This design was run with modified .lib files in place of the original ASAP7 PDK's. Gate delays, capacitances and power were changed (see the excerpt below), so these are not the results of the original ASAP7. The PDK's .lef, .gds and wire RC files are unchanged.

`src/rtl/game_tick_controller_if.sv`:
```
// Control pulses in, divider/tick status out, for the game tick controller.
interface game_tick_controller_if #(
  parameter int WIDTH = 10
);
  logic             start;
  logic             pause;
  logic             collide;
  logic             speed_up;
  logic [WIDTH-1:0] period_max;
  logic [WIDTH-1:0] min_max;
  logic             tick;
  logic [WIDTH-1:0] count;
  logic [WIDTH-1:0] cur_max;
  logic [WIDTH-1:0] tick_count;
  logic [1:0]       state;

  modport master (
    output start, pause, collide, speed_up, period_max, min_max,
    input  tick, count, cur_max, tick_count, state
  );

  modport slave (
    input  start, pause, collide, speed_up, period_max, min_max,
    output tick, count, cur_max, tick_count, state
  );
endinterface

```
`src/rtl/game_tick_controller.sv`:
```
// Game-step tick generator: programmable divider with speed-up, pause and game-over control.
// Every output is a register; tick pulses in the cycle count has just wrapped to zero.
module game_tick_controller #(
  parameter int               WIDTH = 10,
  parameter logic [WIDTH-1:0] STEP  = WIDTH'(16)
) (
  input logic                   clock,
  input logic                   reset,
  game_tick_controller_if.slave bus
);

  localparam logic [1:0] ST_IDLE  = 2'b00;
  localparam logic [1:0] ST_RUN   = 2'b01;
  localparam logic [1:0] ST_PAUSE = 2'b10;
  localparam logic [1:0] ST_OVER  = 2'b11;

  logic [1:0]       state_q;
  logic [WIDTH-1:0] count_q;
  logic [WIDTH-1:0] cur_max_q;
  logic [WIDTH-1:0] tick_count_q;
  logic             tick_q;
  logic             pending_q;

  logic [WIDTH-1:0] start_max;
  logic [WIDTH-1:0] stepped;
  logic [WIDTH-1:0] next_max;
  logic             pend_eff;

  always_comb begin
    start_max = (bus.period_max > bus.min_max) ? bus.period_max : bus.min_max;
    // Saturate at zero before clamping to the floor so the period never underflows.
    stepped   = (cur_max_q >= STEP) ? (cur_max_q - STEP) : '0;
    next_max  = (stepped > bus.min_max) ? stepped : bus.min_max;
    // A speed-up arriving in the wrap cycle itself is honoured at that wrap.
    pend_eff  = pending_q | bus.speed_up;
  end

  always_ff @(posedge clock) begin
    if (reset) begin
      state_q      <= ST_IDLE;
      count_q      <= '0;
      cur_max_q    <= '0;
      tick_count_q <= '0;
      tick_q       <= 1'b0;
      pending_q    <= 1'b0;
    end else begin
      tick_q <= 1'b0;
      case (state_q)
        ST_IDLE, ST_OVER: begin
          if (bus.start) begin
            state_q      <= ST_RUN;
            count_q      <= '0;
            tick_count_q <= '0;
            pending_q    <= 1'b0;
            cur_max_q    <= start_max;
          end
        end
        ST_RUN: begin
          if (bus.collide) begin
            state_q <= ST_OVER;
          end else if (bus.pause) begin
            state_q <= ST_PAUSE;
          end else if (count_q == cur_max_q) begin
            count_q      <= '0;
            tick_q       <= 1'b1;
            tick_count_q <= tick_count_q + WIDTH'(1);
            pending_q    <= 1'b0;
            if (pend_eff) begin
              cur_max_q <= next_max;
            end
          end else begin
            count_q   <= count_q + WIDTH'(1);
            pending_q <= pend_eff;
          end
        end
        ST_PAUSE: begin
          if (bus.collide) begin
            state_q <= ST_OVER;
          end else if (bus.pause) begin
            state_q <= ST_RUN;
          end else if (bus.speed_up) begin
            pending_q <= 1'b1;
          end
        end
        default: state_q <= ST_IDLE;
      endcase
    end
  end

  assign bus.state      = state_q;
  assign bus.count      = count_q;
  assign bus.cur_max    = cur_max_q;
  assign bus.tick_count = tick_count_q;
  assign bus.tick       = tick_q;

endmodule

```
`src/flat_wrapper.sv`:
```
// flat-port wrapper written by rule: the top's interface ports become plain ports
module game_tick_controller_flat 
#(
  parameter int               WIDTH = 10,
  parameter logic [WIDTH-1:0] STEP  = WIDTH'(16)
)
  (clock, reset, bus_start, bus_pause, bus_collide, bus_speed_up, bus_period_max, bus_min_max, bus_tick, bus_count, bus_cur_max, bus_tick_count, bus_state);
  game_tick_controller_if #(.WIDTH(WIDTH)) bus_i ();
  input logic clock;
  input logic reset;
  input wire logic [$bits(bus_i.start)-1:0] bus_start;
  input wire logic [$bits(bus_i.pause)-1:0] bus_pause;
  input wire logic [$bits(bus_i.collide)-1:0] bus_collide;
  input wire logic [$bits(bus_i.speed_up)-1:0] bus_speed_up;
  input wire logic [$bits(bus_i.period_max)-1:0] bus_period_max;
  input wire logic [$bits(bus_i.min_max)-1:0] bus_min_max;
  output wire logic [$bits(bus_i.tick)-1:0] bus_tick;
  output wire logic [$bits(bus_i.count)-1:0] bus_count;
  output wire logic [$bits(bus_i.cur_max)-1:0] bus_cur_max;
  output wire logic [$bits(bus_i.tick_count)-1:0] bus_tick_count;
  output wire logic [$bits(bus_i.state)-1:0] bus_state;
  assign bus_i.start = bus_start;
  assign bus_i.pause = bus_pause;
  assign bus_i.collide = bus_collide;
  assign bus_i.speed_up = bus_speed_up;
  assign bus_i.period_max = bus_period_max;
  assign bus_i.min_max = bus_min_max;
  assign bus_tick = bus_i.tick;
  assign bus_count = bus_i.count;
  assign bus_cur_max = bus_i.cur_max;
  assign bus_tick_count = bus_i.tick_count;
  assign bus_state = bus_i.state;
  game_tick_controller #(.WIDTH(WIDTH), .STEP(STEP)) u_core (.clock(clock), .reset(reset), .bus(bus_i));
endmodule
```
`config.mk`:
```
export PLATFORM = asap7
export DESIGN_NAME = game_tick_controller_flat
export DESIGN_NICKNAME = d
export VERILOG_FILES = /design/src/rtl/game_tick_controller_if.sv /design/src/rtl/game_tick_controller.sv /design/src/flat_wrapper.sv
export SDC_FILE = /design/constraint.sdc
export NUM_CORES = 1
export LEC_CHECK = 0
export BUFFER_PORTS_ARGS = -buffer_cell BUFx4_ASAP7_75t_R
export CAP_MARGIN = 20
export CORE_MARGIN = 0.5
export CORE_UTILIZATION = 30
export CORNER = WC
export DETAILED_ROUTE_END_ITERATION = 10
export RECOVER_POWER = 100
export SLEW_MARGIN = 15
export SYNTH_ARGS = -nofsm -noshare
export SYNTH_HDL_FRONTEND = slang
export SYNTH_SLANG_ARGS = --single-unit
export WC_NLDM_LIB_FILES = /design/modified/asap7sc7p5t_AO_RVT_SS_nldm_211120.lib /design/modified/asap7sc7p5t_INVBUF_RVT_SS_nldm_220122.lib /design/modified/asap7sc7p5t_OA_RVT_SS_nldm_211120.lib /design/modified/asap7sc7p5t_SIMPLE_RVT_SS_nldm_211120.lib /design/modified/asap7sc7p5t_SEQ_RVT_SS_nldm_220123.lib
```
`constraint.sdc`:
```
# times in ps, capacitances in fF
create_clock -name clock -period 770 [get_ports clock]
set_clock_uncertainty 10 [all_clocks]
set_input_delay 154 -clock clock [delete_from_list [all_inputs] [get_ports clock]]
set_output_delay 154 -clock clock [all_outputs]
set_load 2 [all_outputs]
```
`asap7_excerpts/config.mk`:
```
# Some lines of asap7/config.mk
# A value set with ?= is a default, which the design's own settings replace.
export DONT_USE_CELLS          = *x1p*_ASAP7* *xp*_ASAP7*
export DONT_USE_CELLS          += SDF* ICG*
export MIN_ROUTING_LAYER       ?= M2
export MIN_CLK_ROUTING_LAYER   ?= M4
export MAX_ROUTING_LAYER       ?= M7
```
`asap7_excerpts/tech.lef`:
```
# Some lines of asap7/lef/asap7_tech_1x_201209.lef
LAYER M1
  TYPE ROUTING ;
  DIRECTION VERTICAL ;
  PITCH 0.036 ;
  WIDTH 0.018 ;
END M1
LAYER M2
  TYPE ROUTING ;
  DIRECTION HORIZONTAL ;
  WIDTH 0.018 ;
  PITCH 0.045 0.036 ;
END M2
LAYER M3
  TYPE ROUTING ;
  DIRECTION VERTICAL ;
  PITCH 0.036 ;
  WIDTH 0.018 ;
END M3
LAYER M4
  TYPE ROUTING ;
  DIRECTION HORIZONTAL ;
  PITCH 0.048 ;
  WIDTH 0.024 ;
END M4
LAYER M5
  TYPE ROUTING ;
  DIRECTION VERTICAL ;
  PITCH 0.048 ;
  WIDTH 0.024 ;
END M5
LAYER M6
  TYPE ROUTING ;
  DIRECTION HORIZONTAL ;
  PITCH 0.064 ;
  WIDTH 0.032 ;
END M6
LAYER M7
  TYPE ROUTING ;
  DIRECTION VERTICAL ;
  PITCH 0.064 ;
  WIDTH 0.032 ;
  TYPE ROUTING ;
  DIRECTION VERTICAL ;
END M7
# Some lines of asap7/lef/asap7sc7p5t_28_R_1x_220121a.lef
SITE asap7sc7p5t
  CLASS CORE ;
  SIZE 0.054 BY 0.270 ;
END asap7sc7p5t
```
`asap7_excerpts/setRC.tcl`:
```
# Some lines of asap7/setRC.tcl
# kohm/um and fF/um, for estimates until the routed wires are extracted.
set_layer_rc -layer M2 -resistance 4.62311E-02 -capacitance 1.84542E-01
set_layer_rc -layer M3 -resistance 3.63251E-02 -capacitance 1.53955E-01
set_layer_rc -layer M4 -resistance 2.03083E-02 -capacitance 1.89434E-01
set_layer_rc -layer M5 -resistance 1.93005E-02 -capacitance 1.71593E-01
set_layer_rc -layer M6 -resistance 1.18619E-02 -capacitance 1.76146E-01
set_layer_rc -layer M7 -resistance 1.25311E-02 -capacitance 1.47030E-01
set_wire_rc -signal -resistance 3.23151E-02 -capacitance 1.73323E-01
set_wire_rc -clock -resistance 5.13971E-02 -capacitance 1.44549E-01
```
`asap7_excerpts/modified/cells.lib`:
```
/* modified .lib: these are not the original PDK's values */
/* Excerpt of the modified library that the flow read. It holds, for a selection of cell families,
   the type with the most total area after synthesis of run 1. It also covers part of the worst
   setup path after synthesis of run 1. Delay tables are given for some arcs of that path, cut to
   the rows and columns near its slews and loads. Further tables are examples, with their first few
   index points only. Units and nominal conditions, the same in each file, are given once.
   Everything else is left out. */
/* /design/modified/asap7sc7p5t_AO_RVT_SS_nldm_211120.lib (modified) */
library (asap7sc7p5t_AO_RVT_SS_nldm_211120) {
  delay_model : table_lookup;
  capacitive_load_unit (1,ff);
  leakage_power_unit : "1pW";
  time_unit : "1ps";
  voltage_unit : "1V";
  nom_voltage : 0.63;
  lu_table_template (delay_template_7x7_x1) {
    variable_1 : input_net_transition;
    variable_2 : total_output_net_capacitance;
  }
  power_lut_template (power_template_7x7_x1) {
    variable_1 : input_transition_time;
    variable_2 : total_output_net_capacitance;
  }
  cell (AO21x1_ASAP7_75t_R) {
    area : 0.08748;
    leakage_power () {
      value : 1691.3;
    }
    pin (Y) {
      direction : output;
      function : "(A1 * A2) + (B)";
      internal_power () {
        related_pin : "B";
        when : "(!A1 * !A2)";
        rise_power (power_template_7x7_x1) {
          index_1 ("5, 10, 20");
          index_2 ("0.72, 1.44");
          values ( \
            "0.0866958, 0.0895398", \
            "0.0841845, 0.0871386", \
            "0.0795672, 0.082181" \
          );
        }
      }
    }
    pin (A1) {
      direction : input;
      capacitance : 0.591682;
    }
    pin (A2) {
      direction : input;
      capacitance : 0.60749;
    }
    pin (B) {
      direction : input;
      capacitance : 0.608512;
    }
  }
  cell (AOI211x1_ASAP7_75t_R) {
    area : 0.17496;
    pin (Y) {
      direction : output;
      function : "(!A1 * !B * !C) + (!A2 * !B * !C)";
      timing () {
        related_pin : "A2";
        timing_sense : negative_unate;
        timing_type : combinational;
        cell_fall (delay_template_7x7_x1) {
          index_1 ("40, 80");
          index_2 ("0.72, 1.44, 2.88, 5.76");
          values ( \
            "57.1352, 68.8622, 91.5079, 136.023", \
            "76.5274, 91.3389, 116.561, 161.439" \
          );
        }
      }
    }
    pin (A1) {
      direction : input;
      capacitance : 0.874841;
    }
    pin (A2) {
      direction : input;
      capacitance : 0.969291;
    }
    pin (B) {
      direction : input;
      capacitance : 0.943133;
    }
    pin (C) {
      direction : input;
      capacitance : 1.04007;
    }
  }
}
/* /design/modified/asap7sc7p5t_INVBUF_RVT_SS_nldm_220122.lib (modified) */
library (asap7sc7p5t_INVBUF_RVT_SS_nldm_211120) {
  lu_table_template (delay_template_7x7_x1) {
    variable_1 : input_net_transition;
    variable_2 : total_output_net_capacitance;
  }
  cell (BUFx2_ASAP7_75t_R) {
    area : 0.0729;
    leakage_power () {
      value : 3771.8;
    }
    pin (Y) {
      direction : output;
      function : "A";
      timing () {
        related_pin : "A";
        timing_sense : positive_unate;
        timing_type : combinational;
        cell_fall (delay_template_7x7_x1) {
          index_1 ("5, 10, 20, 40, 80, 160");
          index_2 ("2.88, 5.76, 11.52");
          values ( \
            "31.3672, 39.0298, 53.0576", \
            "32.9552, 40.6286, 54.6708", \
            "36.4788, 44.142, 58.2089", \
            "43.3061, 50.9389, 64.8599", \
            "54.3695, 62.2959, 76.4393", \
            "68.959, 77.301, 91.8087" \
          );
        }
      }
    }
    pin (A) {
      direction : input;
      capacitance : 0.622995;
    }
  }
  cell (INVx1_ASAP7_75t_R) {
    area : 0.04374;
    leakage_power () {
      value : 1096.09;
    }
    pin (Y) {
      direction : output;
      function : "!A";
      timing () {
        related_pin : "A";
        timing_sense : negative_unate;
        timing_type : combinational;
        cell_rise (delay_template_7x7_x1) {
          index_1 ("5, 10, 20");
          index_2 ("0.72, 1.44");
          values ( \
            "12.9168, 19.0103", \
            "15.2172, 21.3526", \
            "19.773, 26.0374" \
          );
        }
      }
    }
    pin (A) {
      direction : input;
      capacitance : 0.792909;
    }
  }
}
/* /design/modified/asap7sc7p5t_OA_RVT_SS_nldm_211120.lib (modified) */
library (asap7sc7p5t_OA_RVT_SS_nldm_211120) {
  lu_table_template (delay_template_7x7_x1) {
    variable_1 : input_net_transition;
    variable_2 : total_output_net_capacitance;
  }
  cell (OA31x2_ASAP7_75t_R) {
    area : 0.2187;
    pin (Y) {
      direction : output;
      function : "(A1 * B1) + (A2 * B1) + (A3 * B1)";
      timing () {
        related_pin : "A1";
        timing_sense : positive_unate;
        timing_type : combinational;
        cell_rise (delay_template_7x7_x1) {
          index_1 ("40, 80");
          index_2 ("1.44, 2.88");
          values ( \
            "55.6533, 62.5279", \
            "69.3614, 76.3268" \
          );
        }
      }
    }
    pin (A1) {
      direction : input;
      capacitance : 1.01823;
    }
    pin (A2) {
      direction : input;
      capacitance : 1.02351;
    }
    pin (A3) {
      direction : input;
      capacitance : 1.24507;
    }
    pin (B1) {
      direction : input;
      capacitance : 0.578036;
    }
  }
  cell (OAI21x1_ASAP7_75t_R) {
    area : 0.11664;
    leakage_power () {
      value : 3417.49;
    }
    pin (Y) {
      direction : output;
      function : "(!A1 * !A2) + (!B)";
    }
    pin (A1) {
      direction : input;
      capacitance : 1.27502;
    }
    pin (A2) {
      direction : input;
      capacitance : 1.08422;
    }
    pin (B) {
      direction : input;
      capacitance : 1.44777;
    }
  }
}
/* /design/modified/asap7sc7p5t_SIMPLE_RVT_SS_nldm_211120.lib (modified) */
library (asap7sc7p5t_SIMPLE_RVT_SS_nldm_211120) {
  lu_table_template (delay_template_7x7_x1) {
    variable_1 : input_net_transition;
    variable_2 : total_output_net_capacitance;
  }
  power_lut_template (power_template_7x7_x1) {
    variable_1 : input_transition_time;
    variable_2 : total_output_net_capacitance;
  }
  cell (AND3x1_ASAP7_75t_R) {
    area : 0.08748;
    leakage_power () {
      value : 1447.49;
    }
    pin (Y) {
      direction : output;
      function : "(A * B * C)";
      timing () {
        related_pin : "A";
        timing_sense : positive_unate;
        timing_type : combinational;
        cell_rise (delay_template_7x7_x1) {
          index_1 ("5, 10, 20");
          index_2 ("0.72, 1.44");
          values ( \
            "36.5702, 43.2228", \
            "37.9506, 44.564", \
            "41.1148, 47.7477" \
          );
        }
      }
    }
    pin (A) {
      direction : input;
      capacitance : 0.548668;
    }
    pin (B) {
      direction : input;
      capacitance : 0.511133;
    }
    pin (C) {
      direction : input;
      capacitance : 0.510343;
    }
  }
  cell (MAJx2_ASAP7_75t_R) {
    area : 0.13122;
    leakage_power () {
      value : 5515.83;
    }
    pin (Y) {
      direction : output;
      function : "(A * B) + (A * C) + (B * C)";
      timing () {
        related_pin : "A";
        timing_sense : positive_unate;
        timing_type : combinational;
        cell_rise (delay_template_7x7_x1) {
          index_1 ("5, 10");
          index_2 ("1.44, 2.88");
          values ( \
            "54.8583, 65.0471", \
            "57.4972, 67.6577" \
          );
        }
      }
    }
    pin (A) {
      direction : input;
      capacitance : 0.839379;
    }
    pin (B) {
      direction : input;
      capacitance : 1.57981;
    }
    pin (C) {
      direction : input;
      capacitance : 1.33276;
    }
  }
  cell (NAND2x1_ASAP7_75t_R) {
    area : 0.08748;
    leakage_power () {
      value : 1325.87;
    }
    pin (Y) {
      direction : output;
      function : "(!A) + (!B)";
      timing () {
        related_pin : "A";
        timing_sense : negative_unate;
        timing_type : combinational;
        cell_rise (delay_template_7x7_x1) {
          index_1 ("5, 10");
          index_2 ("0.72, 1.44, 2.88");
          values ( \
            "14.4924, 19.0877, 28.0847", \
            "16.0842, 20.719, 29.7534" \
          );
        }
      }
    }
    pin (A) {
      direction : input;
      capacitance : 1.35035;
    }
    pin (B) {
      direction : input;
      capacitance : 1.34969;
    }
  }
  cell (NOR2x1_ASAP7_75t_R) {
    area : 0.08748;
    leakage_power () {
      value : 2109.95;
    }
    pin (Y) {
      direction : output;
      function : "(!A * !B)";
      timing () {
        related_pin : "A";
        timing_sense : negative_unate;
        timing_type : combinational;
        cell_rise (delay_template_7x7_x1) {
          index_1 ("5, 10, 20");
          index_2 ("0.72, 1.44");
          values ( \
            "20.4987, 27.3344", \
            "22.8979, 29.7843", \
            "27.0512, 33.989" \
          );
        }
      }
    }
    pin (A) {
      direction : input;
      capacitance : 1.3727;
    }
    pin (B) {
      direction : input;
      capacitance : 1.39525;
    }
  }
  cell (OR3x1_ASAP7_75t_R) {
    area : 0.08748;
    leakage_power () {
      value : 2079.01;
    }
    pin (Y) {
      direction : output;
      function : "(A) + (B) + (C)";
      timing () {
        related_pin : "B";
        timing_sense : positive_unate;
        timing_type : combinational;
        cell_fall (delay_template_7x7_x1) {
          index_1 ("40, 80");
          index_2 ("0.72, 1.44, 2.88");
          values ( \
            "61.4653, 68.2729, 79.3306", \
            "70.6887, 77.7698, 89.2235" \
          );
        }
      }
    }
    pin (A) {
      direction : input;
      capacitance : 0.768851;
    }
    pin (B) {
      direction : input;
      capacitance : 0.715264;
    }
    pin (C) {
      direction : input;
      capacitance : 0.715994;
    }
  }
  cell (XNOR2x2_ASAP7_75t_R) {
    area : 0.16038;
    leakage_power () {
      value : 6822.32;
    }
    pin (Y) {
      direction : output;
      function : "(A * B) + (!A * !B)";
      timing () {
        related_pin : "A";
        timing_sense : positive_unate;
        timing_type : combinational;
        when : "B";
        cell_rise (delay_template_7x7_x1) {
          index_1 ("5, 10, 20");
          index_2 ("1.44, 2.88");
          values ( \
            "59.6179, 70.6204", \
            "62.0921, 73.0985", \
            "66.9685, 77.9547" \
          );
        }
      }
      internal_power () {
        related_pin : "B";
        when : "!A";
        rise_power (power_template_7x7_x1) {
          index_1 ("5, 10, 20");
          index_2 ("1.44, 2.88, 5.76");
          values ( \
            "0.398519, 0.404205, 0.409709", \
            "0.394872, 0.400439, 0.405964", \
            "0.391275, 0.396874, 0.402426" \
          );
        }
      }
    }
    pin (A) {
      direction : input;
      capacitance : 1.32622;
    }
    pin (B) {
      direction : input;
      capacitance : 1.26242;
    }
  }
}
/* /design/modified/asap7sc7p5t_SEQ_RVT_SS_nldm_220123.lib (modified) */
library (asap7sc7p5t_SEQ_RVT_SS_nldm_220123) {
  lu_table_template (delay_template_7x7) {
    variable_1 : input_net_transition;
    variable_2 : total_output_net_capacitance;
  }
  power_lut_template (passive_power_template_7x1) {
    variable_1 : input_transition_time;
  }
  cell (DFFHQNx1_ASAP7_75t_R) {
    area : 0.2916;
    leakage_power () {
      value : 4722.36;
    }
    pin (QN) {
      direction : output;
      function : "IQN";
      timing () {
        related_pin : "CLK";
        timing_sense : non_unate;
        timing_type : rising_edge;
        cell_rise (delay_template_7x7) {
          index_1 ("5, 10");
          index_2 ("0.72, 1.44, 2.88");
          values ( \
            "75.0939, 83.4228, 97.061", \
            "77.0635, 85.3868, 99.0314" \
          );
        }
      }
    }
    pin (CLK) {
      direction : input;
      capacitance : 0.540432;
      internal_power () {
        when : "(!D * !QN)";
        fall_power (passive_power_template_7x1) {
          index_1 ("5, 10");
          values ( \
            "0.681466, 0.67829" \
          );
        }
      }
    }
    pin (D) {
      direction : input;
      capacitance : 0.634918;
    }
    ff (IQN,IQNN) {
      clocked_on : "CLK";
      next_state : "!D";
    }
  }
}
```
# results with the modified .lib
Word level (Yosys, flattened, before mapping)
Cells that the tools add are included.

storage, ports and cells
  bits in registers = 34
  input bits = 26

cells by class
  $add $sub $neg = 3
  magnitude comparators = 3
  equality and inequality tests = 14
  multiplexer cells = 33
  bitwise operators = 2
  reductions and logical operators = 9

operators by type and width
  kind                                                                    count
  10-bit 2-to-1 mux                                                       15
  10-bit one-hot mux with 2 select lines                                  3
  10-bit by 1-bit adder with 10-bit output, second input constant         2
  10-bit > comparator                                                     2
  2-bit != test, second input constant                                    6
  6-bit AND reduction                                                     2
  10-bit == test                                                          1
  10-bit by 5-bit >= comparator with 1-bit output, second input constant  1
  2-bit 2-to-1 mux                                                        5
  10-bit by 5-bit subtractor with 10-bit output, second input constant    1
  1-bit 2-to-1 mux                                                        8
  3-bit != test, second input constant                                    2
  2-bit one-hot mux with 3 select lines                                   1
  5-bit AND reduction                                                     1
  2-bit == test, second input constant                                    2
  2-bit by 1-bit != test with 1-bit output, second input constant         2
  4-bit AND reduction                                                     1
  4-bit OR reduction                                                      1
  1-bit one-hot mux with 3 select lines                                   1
  3-bit AND reduction                                                     1
  2-bit by 1-bit == test with 1-bit output, second input constant         1
  2-bit logical NOT                                                       1
  2-bit nonzero test                                                      1
  2-bit OR reduction                                                      1
  2 further kinds                                                         2

Logic depth before layout (Yosys ltp)
Gate-level depths: netlist of run 1.

  depth in word-level cells = 9
  mapped depth = 12

Least setup slack after synthesis of run 1
No wires, ideal clock.

  path type = input to register
  start = in bus_min_max[2]
  end = reg u_core.cur_max_q[4] (netlist: u_core.bus.cur_max[4])
  data arrival time = 821.8 ps
  required time = 727.8 ps
  setup slack = -94.1 ps
  stages on the path = 10
  buffers on the path = 2
  cell sequence = BUFx2 -> AO221x1 -> OA211x2 -> OAI21x1 -> AOI211x1 -> OR3x1 -> BUFx2 -> OR3x1 -> AOI21x1 -> OA31x2

on the way
  word-level cells in the longest chain between the ends = 7
  elaborated cells between the ends (all ways) = 10
  classes of those cells = order compare: 2; mux: 8

ends and longest elaborated chain
  item                                        RTL line                    text
  start: declaration                          flat_wrapper.sv:16          input wire logic [$bits(bus_i.min_max)-1:0] bus_min_max;
  10-bit > comparator                         game_tick_controller.sv:33  next_max = (stepped > bus.min_max) ? stepped : bus.min_max;
  10-bit 2-to-1 mux                           game_tick_controller.sv:33
  10-bit 2-to-1 mux                           game_tick_controller.sv:68  if (pend_eff) begin
  10-bit 2-to-1 mux                           game_tick_controller.sv:63  end else if (count_q == cur_max_q) begin
  10-bit 2-to-1 mux                           game_tick_controller.sv:61  end else if (bus.pause) begin
  10-bit 2-to-1 mux                           game_tick_controller.sv:59  if (bus.collide) begin
  10-bit one-hot mux with 2 select lines (*)  game_tick_controller.sv:48  case (state_q)
  end signal: assignment                      game_tick_controller.sv:55  cur_max_q <= start_max;
  end signal: assignment                      game_tick_controller.sv:69  cur_max_q <= next_max;
  end: declaration                            game_tick_controller.sv:19  logic [WIDTH-1:0] cur_max_q;

Every way passes the cells marked *; elsewhere a longest branch is shown, timed or not. The select of a mux whose other input is x is not followed.
A chain may end at the register's enable or synchronous reset.

Final worst setup path of run 1
  start = reg u_core.cur_max_q[5] (netlist: u_core.bus.cur_max[5])
  end = reg u_core.cur_max_q[2] (netlist: u_core.bus.cur_max[2])

on the way
  word-level cells in the longest chain between the ends = 9
  elaborated cells between the ends (all ways) = 13
  classes of those cells = add/sub: 1; order compare: 2; eq/ne: 2; mux: 7; reduce/logical: 1

ends and longest elaborated chain
  item                                                                                                                     RTL line                    text
  10-bit by 5-bit subtractor with 10-bit output / 10-bit by 5-bit >= comparator with 1-bit output (equally long branches)  game_tick_controller.sv:32  stepped = (cur_max_q >= STEP) ? (cur_max_q - STEP) : '0;
  10-bit 2-to-1 mux                                                                                                        game_tick_controller.sv:32
  10-bit > comparator                                                                                                      game_tick_controller.sv:33
  10-bit 2-to-1 mux                                                                                                        game_tick_controller.sv:33
  10-bit 2-to-1 mux                                                                                                        game_tick_controller.sv:68
  10-bit 2-to-1 mux                                                                                                        game_tick_controller.sv:63
  10-bit 2-to-1 mux                                                                                                        game_tick_controller.sv:61
  10-bit 2-to-1 mux                                                                                                        game_tick_controller.sv:59
  10-bit one-hot mux with 2 select lines                                                                                   game_tick_controller.sv:48

Several ways; a longest one is shown, not always the timed one. The select of a mux whose other input is x is not followed.

Use of the excerpt's cells after synthesis of run 1
instances and area
  cell type                      count  total area (µm²)
  DFFHQNx1                       34     9.914
  XNOR2x2                        23     3.689
  AO21x1                         35     3.062
  INVx1                          56     2.449
  OR3x1                          26     2.274
  AND3x1                         22     1.925
  OAI21x1                        15     1.750
  NAND2x1                        18     1.575
  OA31x2                         7      1.531
  NOR2x1                         16     1.400
  BUFx2                          18     1.312
  AOI211x1                       3      0.525
  MAJx2                          4      0.525
  types not in the excerpt (26)  120    14.347
  all cells                      397    46.277

Slew, load and delay along the worst setup path after synthesis of run 1
No wires, ideal clock.

launch
  path type = input to register
  input arrival = 154.0 ps

arcs
  cell type  pins     edge in and out  input slew (ps)  load (fF)  arc delay (ps)
  BUFx2      A -> Y   fall -> fall     0.0              7.40       41.4
  AO221x1    A1 -> Y  fall -> fall     42.1             0.46       86.9
  OA211x2    C -> Y   fall -> fall     29.8             1.08       67.9
  OAI21x1    A2 -> Y  fall -> rise     24.7             3.73       42.9
  AOI211x1   A2 -> Y  rise -> fall     76.8             1.79       95.6
  OR3x1      A -> Y   fall -> fall     108.6            3.26       98.7
  BUFx2      A -> Y   fall -> fall     56.0             10.48      67.0
  OR3x1      B -> Y   fall -> fall     57.0             1.18       69.9
  AOI21x1    A1 -> Y  fall -> rise     29.9             1.01       38.7
  OA31x2     A1 -> Y  rise -> rise     60.6             0.63       58.9

at the end point
  data arrival time = 821.8 ps
  required time = 727.8 ps
  setup slack = -94.1 ps

# results with the modified .lib
==> results of run 1 <==
==> placed cells by master (no fill, tap or decap), types with 2 or more instances in the layout <==
cell type / instances
AND2x2: 18
AND3x1: 22
AND4x1: 15
AND5x1: 2
AO211x2: 5
AO21x1: 35
AO221x1: 2
AO31x2: 3
AO32x1: 5
AOI211x1: 3
AOI21x1: 13
AOI22x1: 3
BUFx2: 81
BUFx3: 12
BUFx4: 63
BUFx6f: 4
DFFHQNx1: 34
INVx1: 56
INVx2: 2
MAJx2: 4
NAND2x1: 18
NAND3x1: 2
NOR2x1: 16
OA211x2: 6
OA21x2: 14
OA22x2: 2
OA31x2: 7
OAI21x1: 15
OR2x2: 5
OR3x1: 26
OR4x1: 6
OR5x1: 2
XNOR2x2: 23
==> routing by layer <==
layer	vias to the layer above	track usage [%]	wire length (um)
M7	-	0	0
M6	0	0	0
M5	0	1.46	31
M4	44	1.60	92
M3	224	15.9	568
M2	2255	18.3	451
M1	1652	-	-
==> state kept, by name, indices dropped and copies added (netlist names) <==
signal and count:
u_core.bus.count 10, u_core.bus.cur_max 10, u_core.bus.state 2, u_core.bus.tick 1
u_core.bus.tick_count 10, u_core.pending_q 1
==> power by group through the flow <==
stage,combinational [uW],sequential [uW],clock [uW]
finish,122,71.3,34.7
global route,126,71.4,36.3
CTS,120,71.3,35.1
detailed placement,117,73.8,0
global placement,116,73.8,0
floorplan,80.0,74.4,0
==> worst max-delay path, delay by kind of cell, from the launching register on <==
family / cells / cell delay, ps
xor+xnor: 1 / 114
buf+inv: 1 / 36
flops: 1 / 98
compound gates: 4 / 268
simple gates: 4 / 301
==> path summary, 6_finish.rpt <==
check,cells after the start,from,to,slack [ps]
setup / recovery,10,u_core.bus.cur_max[5],u_core.bus.cur_max[2],-76
hold / removal,2,u_core.pending_q,u_core.pending_q,112
setup reg to reg,10,u_core.bus.cur_max[5],u_core.bus.cur_max[2],-76
hold reg to reg,2,u_core.pending_q,u_core.pending_q,112
==> cell families (layout without fill, tap and decap cells) <==
group | count (synthesis) | in the layout
xor gates and xnor gates | 23 | 23
and+or+nand+nor | 135 | 135
buffers and inverters | 84 | 219
AOI/OAI and AO/OA | 117 | 117
adders and majority gates | 4 | 4
DFF | 34 | 34
==> final cells by class <==
cell class / count / share of cell area (%)
Sequential cell: 34 / 16.3
Clock buffer: 7 / 1.15
Inverter: 57 / 4.13
Multi-Input combinational cell: 279 / 51.9
Clock inverter: 1 / 0.0960
Tap cell: 90 / 4.32
Timing Repair Buffer: 154 / 22.0
==> through the flow <==
step / std cells / area, um2
3_3_place_gp: 610 / 59.5
5_1_grt: 622 / 60.7
3_5_place_dp: 610 / 59.5
4_1_cts: 620 / 60.5
6_report: 622 / 60.7
2_1_floorplan: 397 / 46.3
==> what timing repair did <==
item | in CTS | in global routing
setup endpoints to repair | 17 | 26
setup buffers | 1 | 2
pin swaps | 4 | 16
resized for setup | 2 | 5
gates cloned | 1 | 0
==> flow_summary.ini, run 1 <==
[global_routing]
grt_first_pass_wirelength_mm = 1.80
grt_max_degree = 18
gr-total-overflow = 0
first_global_vias = 3946
grt_util_all_layers_pct = 7.73

[timing]
final.setup.worst_slack_ps = -76.5
slew-limit-headroom_pct = 50.8
setup_tns_ps = -652
slew_violations = 0
fin_crit_ps = 846
rsz0062_at_grt = yes
fin_crit_sh_pct = 110
tightestPinTransition_ps = 158
whs_ps = 112
finalSetupViolCount = 12
clock.fmax_mhz = 1180
finalHoldViolations = 0

[die]
core_um2 = 150
initial_core_util_pct = 30.8
die_x_um = 13.4
dieArea_um2 = 180
die_height_um = 13.4
ios = 59
core.rowCount = 45

[synth]
syn_nets = 423
yosysUniqueCellTypes = 39
synth_ff_type = DFFHQNx1
synth_top_area_share_pct = 21.4
synth-seq-cells = 34
synth_comb_area_leader = compound AO/OA/AOI/OAI gates
postSynthCellCount = 397
syn_area_per_cell_um2 = 0.117
synth-simple-area-share_pct = 27.1
netlist_top_cells_area = DFFHQNx1, XNOR2x2, AO21x1
ys_async_sr_fraction_pct = 0
netlist_area_um2 = 46.3
synth-compound-area-share_pct = 31.6
synthAdderAreaFrac_pct = 1.13
synth_commonest_cells = INVx1, AO21x1, DFFHQNx1, OR3x1, XNOR2x2
synth.most_common_cell = INVx1
ys_warn_count = 1
synthXorXnorAreaFrac_pct = 7.97
yosysSeqAreaShare_pct = 21.4
synth_top_area_cell = DFFHQNx1

[placed_design]
dp_hpwl_um = 922
gp_congestion = 0.568
port_buffers = 58
pre_cts_ws_ps = -87.3

[drt]
first_pass_iters = 2
vias = 4175
routed_via_density = 6.71
drt-initial-drc-count = 96
drt_wl_total_mm = 1.14
antenna_left = 0
wire_per_inst_um = 1.84
drcViolationCount = 0

[power]
clkPwrFrac_pct = 15.2
p_comb_share_pct = 53.6
pwr_density_cell_nw_per_um2 = 3760
power.static_leakage_uw = 1.34
power.total_uw = 228
max-vdd-ir-drop_v = 0.00106
seqPwrFrac_pct = 31.2
intPower_uw = 149
p_switching_uw = 77.8
power.switching_fraction_pct = 34.1

[cts]
cts_buffer_depth = 2
cts_root_buf = BUFx4
cts_tree = built
h-tree-depth = 2
path_clk_slew_ps = 36
clk_latency_ps = 80
cts.sinks = 34
holdBufCountCts = 0
cts_buffers = 5

[job]
drv_cap = 0

[final_layout]
antenna_cells = 0
seq_area_um2 = 9.91
drive_gt1_share_pct = 47.6
fin_util_pct = 40.4
multiInputGateArea_um2 = 31.5
fin_nets = 557
nFillCells = 775
area_growth_pct = 31.2

[setup_path]
cp_slowest_cell = OR5x1
crit_type = register to register
arrival_ps = 898
cp-start-kind = register
max_stage_delay_ps = 118
critPathRequiredTime_ps = 822
critical_path_peak_fanout = 5
timing.critical_path.mode_cell = AO21x1
crit_chain = AND4x2 > XNOR2x2 > OR3x1 > AO21x1 > AO221x1 > OR5x1 > NAND2x1 > BUFx6f > AO21x1 > OA31x2
crit_path_end_kind = register

[min_path]
hold_class = register to register

[outcome]
violations = negative setup slack
status = finished with violations
No activity file was read; power rests on OpenSTA's default activity.
==> run 2, diff against run 1 <==
==> constraint.sdc (replaced) <==
# times in ps, capacitances in fF
create_clock -name clock -period 770 [get_ports clock]
set_clock_uncertainty 10 [all_clocks]
set_input_delay 38.5 -clock clock [delete_from_list [all_inputs] [get_ports clock]]
set_output_delay 38.5 -clock clock [all_outputs]
set_load 2 [all_outputs]
# results with the modified .lib
==> run 2 against run 1 <==
The flow still finishes with violations (negative setup slack). Wire length down 2.9%. Critical path depth unchanged. Count of clock-buffer cells in the layout unchanged. Global-route usage about the same. Sequential share of layout area up 0.75 points. Cell count down 5.6%. Total power down 1.8%. Sequential cell count unchanged. Via count down 5.6%. Largest cell class unchanged. Largest power group unchanged.
==> flow_summary.ini, run 2 (synthesis results as in run 1) <==
[setup_path]
timing.critical_path.mode_cell = AO21x1
max_stage_delay_ps = 115
crit_path_start = u_core.bus.cur_max[5]
path_delay_family = simple AND/OR/NAND/NOR gates
critical_path_peak_fanout = 9
reg2reg_from = u_core.bus.cur_max[5]
cp-start-kind = register
crit_type = register to register
path_buf_inv = 1
crit_chain = AND4x2 > XNOR2x2 > OR3x1 > AO21x1 > AO221x1 > OR5x1 > NAND2x1 > BUFx6f > AO21x1 > OA31x2
ff2ff_setup_slack_ps = -71
cp_slowest_cell = OR5x1
r2r_end = u_core.bus.cur_max[7]
arrival_ps = 891
crit_path_end_kind = register
reg2regPathDepth = 10
critPathRequiredTime_ps = 820

[cts]
cts_root_buf = BUFx4
cts_tree = built
cts.sinks = 34
clk_latency_ps = 80
holdBufCountCts = 0
cts_buffers = 5
path_clk_slew_ps = 37
h-tree-depth = 2
cts_buffer_depth = 2

[drt]
top_layer_used = M5
routed_via_density = 6.72
antenna_left = 0
drt_wl_total_mm = 1.11
vias = 3943
m2_length_um = 462
drt-initial-drc-count = 69
wire_per_inst_um = 1.89
wl_m3_um = 546
drcViolationCount = 0
dr_wl_m4_um = 78
first_pass_iters = 4

[placed_design]
dp_hpwl_um = 902
gp_congestion = 0.562
port_buffers = 58

[timing]
fin_crit_sh_pct = 109
slew-limit-headroom_pct = 50.3
clock.fmax_mhz = 1190
whs_ps = 13.8
fin_crit_ps = 841
rsz0062_at_grt = yes
finalSetupViolCount = 13
slew_violations = 0
finalHoldViolations = 0
tightestPinTransition_ps = 159
setup_tns_ps = -619
final.setup.worst_slack_ps = -71.1

[global_routing]
gr-total-overflow = 0
first_global_vias = 3728
grt_max_degree = 18
grt_util_all_layers_pct = 7.71
grt_first_pass_wirelength_mm = 1.77

[job]
drv_cap = 0

[die]
core_um2 = 150
die_height_um = 13.4
core.rowCount = 45
die_x_um = 13.4
dieArea_um2 = 180
initial_core_util_pct = 30.8
ios = 59

[final_layout]
fin_nets = 522
final_cell_mix = BUFx4, INVx1, BUFx2
fin_util_pct = 38.6
drive_gt1_share_pct = 43.7
antenna_cells = 0
nFillCells = 804
final_common_cell = BUFx4
area_growth_pct = 25.5

[outcome]
violations = negative setup slack
status = finished with violations

[min_path]
hold_start = reset
hold_class = input port to register
hold_depth = 2
whs_endpoint = u_core.bus.tick_count[8]

[power]
pwr_density_cell_nw_per_um2 = 3860
max-vdd-ir-drop_v = 0.000990
power.static_leakage_uw = 1.26
[run 2: timing repair]
action                     CTS  global route
resized for setup            5             3
setup endpoints to repair   15            14
pin swaps                    8             8
setup buffers                2             2
[run 2: worst max path at each step]
stage	to	slack (ps)	cells after the start
after floorplan	u_core.bus.cur_max[2]	-84	11
after global placement	u_core.bus.cur_max[2]	-66	10
after detailed placement	u_core.bus.cur_max[4]	-73	10
after CTS	u_core.bus.cur_max[4]	-70	10
after global routing	u_core.bus.cur_max[4]	-90	10
final	u_core.bus.cur_max[7]	-71	10
[run 2: per-layer routing]
layer  up-vias  global-route usage [%]
M1        1583                       -
M2        2119                    18.6
M3         204                    15.6
M4          37                    1.71
M5           0                    1.39
M6           0                       0
M7           -                       0
[run 2: layout make-up]
cell class                 instances  area (um2)  share of cell area (%)
clock buffer                       7       0.700                    1.21
clock inverter                     1      0.0583                   0.100
inverter                          57        2.51                    4.32
multi-input combinational        279        31.4                    54.1
sequential                        34        9.91                    17.1
tap                               90        2.62                    4.52
timing repair buffer             119        10.8                    18.7
[run 2: per-stage QoR]
step / worst slack, ps / instances / area [um2] / total power, uW
2_1_floorplan: -84.3 / 397 / 46.3 / 154
3_5_place_dp: -73.2 / 575 / 56.9 / 188
5_1_grt: -90.4 / 587 / 58.1 / 230
4_1_cts: -70.4 / 585 / 57.9 / 223
3_3_place_gp: -65.9 / 575 / 56.9 / 188
6_report: -71.1 / 587 / 58.1 / 224
[run 2: power by group]
part / internal, uW / total [uW] / switching (uW)
Sequential: 68.7 / 71.8 / 2.98
Combinational: 59.9 / 117 / 56.2
Clock: 18.2 / 35.2 / 17.0
==> run 3, diff against run 2 <==
REMOVE_ABC_BUFFERS = 1   (was not set)
# results with the modified .lib
==> run 3 against run 2 <==
The run still ends with negative setup slack unresolved. Maximum frequency increased by 1.2%. Total power down 3.1%. Worst setup slack improved by 10 ps. Final area is 0.58% lower. First-iteration DRC count decreased by 59%. Sequential cell count did not move. Cell count up 0.17%. Non-clock buffer count grew 1. Combinational power down 3%. Register-to-register slack improved by 10 ps. Utilization is 0.22 points lower. Worst hold slack better by 4.7 ps. Critical endpoint is now u_core.bus.cur_max[3]. Highest routed layer unchanged.
==> flow_summary.ini, run 3 (synthesis results as in run 1) <==
[final_layout]
antenna_cells = 0
nFillCells = 789
area_growth_pct = 24.7
final_cell_mix = BUFx4, BUFx2, INVx1
seq_area_um2 = 9.91
fin_util_pct = 38.4
fin_nets = 523
final_common_cell = BUFx4
drive_gt1_share_pct = 43.8
multiInputGateArea_um2 = 31.4

[setup_path]
timing.critical_path.mode_cell = AO21x1
cp_slowest_cell = XNOR2x2
arrival_ps = 881
crit_chain = AND4x2 > XNOR2x2 > OR3x1 > AO21x1 > AO221x1 > OR5x1 > NAND2x1 > BUFx6f > AO21x1 > OA31x2
critPathRequiredTime_ps = 820
crit_type = register to register
cp-start-kind = register
critical_path_peak_fanout = 6
crit_path_end_kind = register
max_stage_delay_ps = 117

[die]
die_x_um = 13.4
core.rowCount = 45
core_um2 = 150
dieArea_um2 = 180
initial_core_util_pct = 30.8
die_height_um = 13.4
ios = 59

[timing]
final.setup.worst_slack_ps = -61.1
slew_violations = 0
clock.fmax_mhz = 1200
fin_crit_sh_pct = 108
slew-limit-headroom_pct = 47.3
setup_tns_ps = -590
finalSetupViolCount = 15
tightestPinTransition_ps = 169
finalHoldViolations = 0
fin_crit_ps = 831
rsz0062_at_grt = yes

[global_routing]
grt_first_pass_wirelength_mm = 1.70
grt_max_degree = 18
grt_util_all_layers_pct = 7.30
first_global_vias = 3695
gr-total-overflow = 0

[placed_design]
dp_hpwl_um = 869
pre_cts_ws_ps = -74.1
gp_congestion = 0.583
port_buffers = 58

[cts]
h-tree-depth = 2
cts_buffer_depth = 2
cts.sinks = 34
cts_tree = built
cts_buffers = 5
clk_latency_ps = 81
cts_root_buf = BUFx4
path_clk_slew_ps = 38

[min_path]
hold_class = input port to register

[power]
power.static_leakage_uw = 1.24
max-vdd-ir-drop_v = 0.000911
pwr_density_cell_nw_per_um2 = 3760

[drt]
routed_via_density = 6.61
drcViolationCount = 0
vias = 3884
drt_wl_total_mm = 1.08
drt-initial-drc-count = 28
wire_per_inst_um = 1.83
first_pass_iters = 4
antenna_left = 0

[job]
drv_cap = 0

[outcome]
violations = negative setup slack
status = finished with violations
## run 3: path summary, 6_finish.rpt
check	from	end	slack, ps	cells past startpoint
worst min-delay path	reset	u_core.bus.tick_count[8]	18	2
worst max register to register	u_core.bus.cur_max[7]	u_core.bus.cur_max[3]	-61	10
worst max-delay path	u_core.bus.cur_max[7]	u_core.bus.cur_max[3]	-61	10
worst min register to register	u_core.pending_q	u_core.pending_q	111	2
## run 3: critical path: cells and delay by family, from the launching register on
family	cells	cell delay (ps)
AND/OR/NAND/NOR	4	293
AO/OA/AOI/OAI	4	257
XOR/XNOR	1	117
flip-flops	1	94
buffers and inverters	1	36
## run 3: layout make-up
class,count,share of cell area [%]
Clock buffer,5,0.884
Tap cell,90,4.55
Timing Repair Buffer,120,18.3
Multi-Input combinational cell,279,54.4
Sequential cell,34,17.2
Clock inverter,3,0.328
Inverter,57,4.34
## run 3: timing repair
action                                  CTS  global route
gates resized for setup                   0             2
setup buffers                             1             1
pin swaps                                 6             7
endpoints found under the setup margin   16            26
cloned                                    1             0
hold buffers                              0             0
## run 3: power breakdown
group          internal (uW)  switching, uW  total (uW)  leakage, uW
Combinational           56.3           56.0         113         1.09
Sequential              68.7           2.62        71.4        0.133
Clock                   14.9           17.5        32.4       0.0203
Total                    140           76.1         217         1.24
## run 3: metrics by stage
step | cell area (um2) | hold slack [ps] | cells | power, uW
6_report | 57.7 | 18.5 | 588 | 217
5_1_grt | 57.7 | 17.4 | 588 | 223
4_1_cts | 57.6 | 13.2 | 587 | 217
3_3_place_gp | 56.8 | 106 | 577 | 186
3_5_place_dp | 56.8 | 106 | 577 | 186
2_1_floorplan | 43.8 | 28.4 | 370 | 144
## run 3: layer usage
layer | wire [um] | share of wire, % | GRT usage, % | vias to the layer above
M5 | 25 | 2.3 | 1.53 | 0
M7 | 0 | 0 | 0 | -
M1 | - | - | - | 1585
M6 | 0 | 0 | 0 | 0
M4 | 70 | 6.5 | 1.27 | 32
M3 | 525 | 49 | 14.9 | 193
M2 | 455 | 42 | 17.5 | 2074
